$ cat src/rtl/seg7_frame_decoder.sv
// Decodes a settled 4-digit active-low 7-segment frame into one 16-bit value per distinct stable frame; FIB_CHECK_EN adds a Fibonacci sequence check.
// Latency: a frame captured at edge 0 is presented after edge STABLE_CYCLES+1.
// Backpressure: out_valid holds until out_ready; a frame that settles while the slot is full is dropped and sets sticky overrun.
module seg7_frame_decoder #(
   parameter int STABLE_CYCLES = 4
) (
   input  logic        clk,
   input  logic        reset,
   input  logic [6:0]  disp1,
   input  logic [6:0]  disp2,
   input  logic [6:0]  disp3,
   input  logic [6:0]  disp4,
   output logic [15:0] out_data,
   output logic        out_valid,
   input  logic        out_ready,
   output logic        out_err,
   output logic [3:0]  bad_mask,
   output logic        overrun,
   output logic        seq_err
);

   localparam int             CW       = $clog2(STABLE_CYCLES + 1);
   localparam logic [CW-1:0]  C_STABLE = CW'(STABLE_CYCLES);
   localparam logic [CW-1:0]  C_ONE    = CW'(1);
   localparam logic [27:0]    C_BLANK  = 28'hFFFFFFF;

   typedef enum logic {IDLE, SETTLE} state_t;

   state_t         r_state;
   logic [27:0]    r_sample;
   logic [27:0]    r_cand;
   logic [27:0]    r_last;
   logic [CW-1:0]  r_cnt;
   logic [15:0]    r_out_data;
   logic           r_out_valid;
   logic           r_out_err;
   logic [3:0]     r_bad_mask;
   logic           r_overrun;

   logic [4:0]     w_dec [4];
   logic [15:0]    w_data;
   logic [3:0]     w_bad;
   logic           w_err;
   logic           w_emit;
   logic           w_slot_free;

   // Returns {pattern_ok, nibble}; unknown patterns decode to nibble 0.
   function automatic logic [4:0] seg_decode(input logic [6:0] seg);
      case (seg)
         7'h40:   seg_decode = 5'h10;
         7'h79:   seg_decode = 5'h11;
         7'h24:   seg_decode = 5'h12;
         7'h30:   seg_decode = 5'h13;
         7'h19:   seg_decode = 5'h14;
         7'h12:   seg_decode = 5'h15;
         7'h02:   seg_decode = 5'h16;
         7'h78:   seg_decode = 5'h17;
         7'h00:   seg_decode = 5'h18;
         7'h10:   seg_decode = 5'h19;
         7'h08:   seg_decode = 5'h1A;
         7'h03:   seg_decode = 5'h1B;
         7'h46:   seg_decode = 5'h1C;
         7'h21:   seg_decode = 5'h1D;
         7'h06:   seg_decode = 5'h1E;
         7'h0E:   seg_decode = 5'h1F;
         default: seg_decode = 5'h00;
      endcase
   endfunction

   genvar g;
   generate
      for (g = 0; g < 4; g++) begin : g_dec
         assign w_dec[g]           = seg_decode(r_cand[7*g +: 7]);
         assign w_data[4*g +: 4]   = w_dec[g][3:0];
         assign w_bad[g]           = ~w_dec[g][4];
      end
   endgenerate

   assign w_err       = |w_bad;
   assign w_emit      = (r_state == SETTLE) && (r_sample == r_cand) &&
                        (r_cnt == C_STABLE) && (r_cand != r_last);
   assign w_slot_free = !r_out_valid || out_ready;

   always_ff @(posedge clk or posedge reset) begin
      if (reset) begin
         r_state     <= IDLE;
         r_sample    <= C_BLANK;
         r_cand      <= C_BLANK;
         r_last      <= C_BLANK;
         r_cnt       <= '0;
         r_out_data  <= '0;
         r_out_valid <= 1'b0;
         r_out_err   <= 1'b0;
         r_bad_mask  <= '0;
         r_overrun   <= 1'b0;
      end else begin
         r_sample <= {disp4, disp3, disp2, disp1};

         case (r_state)
            IDLE: begin
               if (r_sample != r_last) begin
                  r_state <= SETTLE;
                  r_cand  <= r_sample;
                  r_cnt   <= C_ONE;
               end
            end
            SETTLE: begin
               if (r_sample != r_cand) begin
                  r_cand <= r_sample;
                  r_cnt  <= C_ONE;
               end else if (r_cnt == C_STABLE) begin
                  // last_frame moves even when the frame is dropped, so it is never re-emitted
                  r_last  <= r_cand;
                  r_state <= IDLE;
               end else begin
                  r_cnt <= r_cnt + C_ONE;
               end
            end
            default: r_state <= IDLE;
         endcase

         if (w_emit && w_slot_free) begin
            r_out_data  <= w_data;
            r_out_err   <= w_err;
            r_bad_mask  <= w_bad;
            r_out_valid <= 1'b1;
         end else if (w_emit) begin
            r_overrun <= 1'b1;
         end else if (r_out_valid && out_ready) begin
            r_out_valid <= 1'b0;
         end
      end
   end

   assign out_data  = r_out_data;
   assign out_valid = r_out_valid;
   assign out_err   = r_out_err;
   assign bad_mask  = r_bad_mask;
   assign overrun   = r_overrun;

`ifdef FIB_CHECK_EN
   logic [15:0] r_p0;
   logic [15:0] r_p1;
   logic [1:0]  r_n;
   logic        r_seq_err;

   // History only tracks frames actually presented without decode errors.
   always_ff @(posedge clk or posedge reset) begin
      if (reset) begin
         r_p0      <= '0;
         r_p1      <= '0;
         r_n       <= '0;
         r_seq_err <= 1'b0;
      end else if (w_emit && w_slot_free && !w_err) begin
         if ((r_n == 2'd2) && (w_data != 16'(r_p0 + r_p1))) begin
            r_seq_err <= 1'b1;
         end
         r_p0 <= r_p1;
         r_p1 <= w_data;
         if (r_n != 2'd2) begin
            r_n <= r_n + 2'd1;
         end
      end
   end

   assign seq_err = r_seq_err;
`else
   assign seq_err = 1'b0;
`endif

endmodule
$ cat config.mk
export PLATFORM = asap7
export DESIGN_NAME = seg7_frame_decoder
export DESIGN_NICKNAME = d
export VERILOG_FILES = /design/src/rtl/seg7_frame_decoder.sv
export SDC_FILE = /design/constraint.sdc
export NUM_CORES = 1
export LEC_CHECK = 0
export BUFFER_PORTS_ARGS = -buffer_cell BUFx2_ASAP7_75t_R
export CAP_MARGIN = 0
export CORE_UTILIZATION = 44
export CORNER = BC
export CTS_BUF_LIST = BUFx4_ASAP7_75t_R BUFx8_ASAP7_75t_R
export DETAILED_ROUTE_END_ITERATION = 12
export GPL_TIMING_DRIVEN = 1
export MAX_ROUTING_LAYER = M5
export SLEW_MARGIN = 10
export SYNTH_ARGS = -nofsm -noshare
export SYNTH_HDL_FRONTEND = slang
export SYNTH_SLANG_ARGS = --single-unit
$ cat constraint.sdc
# times in ps, capacitances in fF
create_clock -name clk -period 670 [get_ports clk]
set_input_delay 134 -clock clk [delete_from_list [all_inputs] [get_ports clk]]
set_output_delay 134 -clock clk [all_outputs]
set_load 1 [all_outputs]
==> reports/qor.txt, run 1 <==
fill count - 1,190
Layout Nets - 849
CTS tree - done
fraction of layout cells with a size suffix above 1 - 32.6%
clk_skew - 5.52 ps
post-CTS sizing - 0
dpl cells - 919
Initial Util - 44.8%
RSZ-0062 raised after global routing - false
count of final setup violators - 0
FMAX - 2.41 GHz
clock sink total - 111
Mapped Cells - 697
Critical Path RT - 706 ps
Die Y - 17.4 um
via count - 7,002
Worst setup startpoint - r_cand[21]
Starting DRT DRC Count - 248
Leak - 64.0 nW
DIE WIDTH - 17.4 um
full die area - 302 um2
Yosys Warn Count - 1
fin. max-slew vios - 0
RD Place Congestion - 0.672
wire length on M3 - 1.10 mm
antenna viol nets, final - 0
hold buffers post-CTS - 0
Rows - 56
Min-Delay Path Class - flop to flop
CTS Buffer Depth - 2
vias in the first global route - 6,187
Final period util - 61.9%
synthesized area - 104 um2
CP endpoint - r_cand[15]
first-pass GRT wire length - 3.37 mm
DR WL M4 - 165 um
PwrDens - 3520 mW/mm2
Clock Latency Late Sink - 53 ps
DP HPWL - 1.64 mm
CP Data Arrival Time - 451 ps
final core occ - 48.6%
Design Area, Final - 113 um2
pre-CTS setup slack - 268 ps
Max Cap Viol - 0
FF-to-FF End - r_cand[15]
area grow syn2layout - 8.53%
peak supply drop - 0.00117 V
Placement Cell Area - 111 um2
drt wl/cell - 2.34 um
post-synthesis register bit count - 111
Avg Cell Area, Syn - 0.149 um2
DRT Pass-1 Iters - 4
H-tree Lvls - 3
crit path setup slack, layout - 255 ps
detailed-route DRC error count - 0
Netlist cell types - 36
gr ovfl total - 0
post-route insts no fill - 935
drt total wl - 2.19 mm
reg2reg setup slack - 255 ps
maximum fanout along the worst path - 36
CP Launch Type - flop
Worst Hold Margin - 37.4 ps
clk slew on worst S/H paths - 25 ps
Seq/Total Area, Yosys - 40.5%
antenna cells - 0
critical path class - flop to flop
Reg2Reg Depth - 6
max_slew headroom - 38.2%
core box area - 232 um2
Final Hold Vio Count - 0
wl on M2 - 869 um
total power - 0.397 mW
total setup buffers inserted after CTS - 0
routed vias/inst - 7.49
multi-input logic area - 54.0 um2
# port buffers - 53
I/O Pins - 55
worst reg2reg startpoint - r_cand[21]
CP Capture Type - flop
setup TNS - 0 ps
actual slew at the worst max-slew pin - 198 ps
GRT Util Overall - 11.5%
largest net degree at the start of global routing - 61
clk root buf - BUFx4
Inserted Clock Buffers - 9
final worst path period need - 415 ps
status - finished, final reports clean
register area - 42.1 um2
## worst min path at each step
stage | from | end | slack (ps) | cells past startpoint
finish | overrun | overrun | 37 | 1
global route | overrun | overrun | 39 | 1
CTS | overrun | overrun | 38 | 1
detailed placement | overrun | overrun | 37 | 1
global placement | overrun | overrun | 37 | 1
floorplan | overrun | overrun | 36 | 1
## report_power, final
| group | switching (mW) | total (mW) | internal [mW] |
|---|---|---|---|
| Clock | 0.0813 | 0.133 | 0.0520 |
| Sequential | 0.0180 | 0.202 | 0.184 |
| Combinational | 0.0295 | 0.0620 | 0.0325 |
## kinds of logic after synthesis
family,share of synthesized area (%)
XOR/XNOR,13.1
other,0.0842
AO/OA/AOI/OAI,18.0
flip-flops,40.5
buffers and inverters,7.40
AND/OR/NAND/NOR,20.9
## critical path, stage by stage, from the launching register on
cell,delay [ps]
DFFASRHQNx1,77
XNOR2x2,32
AND4x1,31
AND2x2,19
AND4x1,101
NOR2x2,92
AOI21x1,23
## sequential cells by signal (all words and copies together) (netlist names)
| signal | flops |
|---|---|
| bad_mask | 4 |
| out_data | 16 |
| out_err | 1 |
| out_valid | 1 |
| overrun | 1 |
| r_cand | 28 |
| r_cnt | 3 |
| r_last | 28 |
| r_sample | 28 |
| r_state | 1 |
## cell usage in the layout, fill, tap and decap left out, drive strengths merged
cell type / netlist / final
OR4: 27 / 27
AO221: 2 / 2
BUF: 55 / 68
NAND2: 51 / 51
AOI22: 1 / 1
OA222: 1 / 1
AOI21: 46 / 46
OR2: 11 / 11
AO32: 2 / 2
OA31: 11 / 11
DFFASRHQN: 111 / 111
OAI21: 1 / 1
NOR3: 1 / 1
TIEHI: 1 / 111
AO31: 4 / 4
TIELO: 1 / 1
AOI211: 2 / 2
OR3: 24 / 24
AND3: 20 / 20
XOR2: 46 / 46
OR5: 17 / 17
INV: 62 / 65
OA211: 7 / 7
XNOR2: 39 / 39
NOR2: 16 / 16
OA21: 65 / 65
AO21: 14 / 14
AND2: 11 / 11
AND4: 41 / 41
AND5: 5 / 5
NAND3: 2 / 2
## Yosys cell counts
library cell  count  area (um2)
NAND3x1           2       0.321
OA31x2           11        2.41
BUFx2            29        2.11
XOR2x2           46        7.38
BUFx3            13        1.14
TIELOx1           1      0.0437
OA222x2           1       0.175
AND5x1            5       0.583
XNOR2x2          38        6.09
OR3x1            24        2.10
OAI21x1           1       0.117
OR2x2            11       0.962
BUFx4f            6       0.700
AO32x1            2       0.233
OR5x1            17        1.98
OA211x2           7       0.816
AO21x1           14        1.22
DFFASRHQNx1     111        42.1
BUFx6f            7        1.02
TIEHIx1           1      0.0437
INVx1            62        2.71
AO221x1           2       0.292
AOI21x1          46        5.37
NOR2x1           15        1.31
NOR3x1            1       0.160
OA21x2           65        6.63
AND4x1           41        4.18
NAND2x1          51        4.46
XNOR2x1           1       0.175
AO31x2            4       0.933
AND3x1           20        1.75
AOI22x1           1       0.146
AOI211x1          2       0.350
NOR2x2            1       0.146
OR4x1            27        2.76
AND2x2           11       0.962
## layout make-up
type                    count  share of cell area [%]
multi-input cells         467                    47.9
flip-flops and latches    111                    37.3
tie cells                 112                    4.35
repair buffers             55                    3.63
well taps                 112                    2.90
inverters                  62                    2.43
clock buffers              13                    1.24
clock inverters             3                   0.194
## metal layers
layer | GRT usage (%) | vias to the layer above | part of all wire (%)
M7 | - | - | 0
M1 | - | 2544 | -
M3 | 17.7 | 441 | 50
M4 | 1.70 | 48 | 7.5
M6 | - | 0 | 0
M2 | 21.3 | 3969 | 40
M5 | 2.34 | 0 | 2.5
No activity file was read; power rests on OpenSTA's default activity.
==> run 2: changes to the inputs <==
Clock period 670 ps to 429 ps, I/O delays scaled along.
==> run 2 against run 1 <==
Against the previous run:
- clock power increased by 56%
- non-clock buffer count increased by 5
- count of clock-buffer cells in the layout decreased by 2
- clock skew increased by 0.20 ps
- register-to-register slack got worse by 170 ps
- utilization increased by 0.19 points
==> reports/qor.txt, run 2 (synthesized netlist as in run 1, its figures left out) <==
largest net degree at the start of global routing - 60
CP cell instances - XNOR2x2, AND4x1, AND2x2, AND4x1, NOR2x2, OA21x2
CP Capture Type - flop
Critical Path RT - 476 ps
first-pass GRT wire length - 3.45 mm
max_slew headroom - 38.0%
hold buffers post-CTS - 0
Design Area, Final - 113 um2
slowest CP cell - DFFASRHQNx1
Clock Latency Late Sink - 52 ps
routed vias/inst - 7.40
Final Hold Vio Count - 0
M3 GRT Util - 18.2%
core box area - 232 um2
CP Launch Type - flop
DP HPWL - 1.66 mm
maximum fanout along the worst path - 28
status - finished, final reports clean
layer with the highest usage - M2
Starting DRT DRC Count - 213
drt total wl - 2.21 mm
area grow syn2layout - 8.96%
Layout Nets - 854
CTS Buffer Depth - 2
registers with the most flip-flops - r_cand: 28 flops, r_last: 28 flops, r_sample: 28 flops
antenna cells - 0
post-CTS sizing - 0
Min-Delay Path Class - input pin to flop
register area - 42.1 um2
total setup buffers inserted after CTS - 0
DIE WIDTH - 17.4 um
clock sink total - 111
# port buffers - 53
fraction of layout cells with a size suffix above 1 - 32.9%
drt wl/cell - 2.36 um
vias in the first global route - 6,330
clk slew on worst S/H paths - 26 ps
fin. max-slew vios - 0
count of final setup violators - 0
PwrDens - 5490 mW/mm2
Final period util - 80.8%
GRT M4 Usage - 2.13%
fill count - 1,167
RSZ-0062 raised after global routing - false
FMAX - 2.89 GHz
peak supply drop - 0.00172 V
CP most frequent cell - AND4x1
I/O Pins - 55
multi-input logic area - 54.0 um2
GRT Util Overall - 11.7%
clk root buf - BUFx4
critical path class - flop to flop
clk_skew - 5.73 ps
Die Y - 17.4 um
Placement Cell Area - 112 um2
H-tree Lvls - 3
via count - 6,944
final worst path period need - 346 ps
Max Cap Viol - 0
Initial Util - 44.8%
most frequent cells in the layout - DFFASRHQNx1 (111), TIEHIx1 (111), OA21x2 (65), INVx1 (61), BUFx2 (53)
CP Data Arrival Time - 393 ps
Worst setup startpoint - r_cand[23]
detailed-route DRC error count - 0
CTS tree - done
setup TNS - 0 ps
Rows - 56
slowest stage delay, CP - 79 ps
min-delay src - disp3[2]
M2 usage in global routing - 21.7%
antenna viol nets, final - 0
full die area - 302 um2
DRT Pass-1 Iters - 3
Inserted Clock Buffers - 9
worst reg2reg startpoint - r_cand[23]
actual slew at the worst max-slew pin - 199 ps
Leak - 64.5 nW
gr ovfl total - 0
RD Place Congestion - 0.673
## run 2: cell types whose count changed in the layout (fill, tap and decap cells not counted), sizes merged
cell / previous run / this run
BUF: 68 / 71
INV: 65 / 66
## run 2: area by class of cell
cell class | count | share of cell area [%]
Clock buffer | 11 | 1.12
Clock inverter | 4 | 0.309
Inverter | 62 | 2.42
Multi-Input combinational cell | 467 | 47.7
Sequential cell | 111 | 37.2
Tap cell | 112 | 2.89
Tie cell | 112 | 4.33
Timing Repair Buffer | 60 | 4.01
## run 2: where the power goes
part | switching (mW) | internal, mW | total [mW]
clock | 0.130 | 0.0777 | 0.208
combinational | 0.0465 | 0.0513 | 0.0978
sequential | 0.0287 | 0.287 | 0.316
## run 2: routing by layer
metal	share of wire (%)	wire (um)
M5	1.9	42
M6	0	0
M2	40	882
M4	7.9	174
M7	0	0
M3	50	1110
## run 2: path summary, 6_finish.rpt
kind	end	slack, ps	depth (start not counted)
hold / removal	r_sample[16]	30	1
hold reg to reg	overrun	38	1
max in group asynchronous	r_last[23]	268	3
setup / recovery	r_cand[12]	83	6
min in group asynchronous	r_sample[11]	75	2
setup reg to reg	r_cand[12]	83	6
## run 2: worst max-delay path, delay by kind of cell (launching register included)
family,cells,cell delay (ps)
AO/OA/AOI/OAI,1,36
XOR/XNOR,1,33
flip-flops,1,79
AND/OR/NAND/NOR,4,187
## run 2: per-stage QoR
| step | total power, mW | std cells | worst slack (ps) | utilization, % | hold WS [ps] |
|---|---|---|---|---|---|
| 2_1_floorplan | 0.408 | 807 | 148 | - | 35.9 |
| 3_3_place_gp | 0.420 | 924 | 95.3 | 48.1 | 37.2 |
| 3_5_place_dp | 0.421 | 924 | 89.6 | 48.1 | 37.5 |
| 4_1_cts | 0.624 | 939 | 85.6 | 48.8 | 28.7 |
| 5_1_grt | 0.641 | 939 | 76.0 | 48.8 | 26.4 |
| 6_report | 0.621 | 939 | 82.6 | 48.8 | 29.5 |
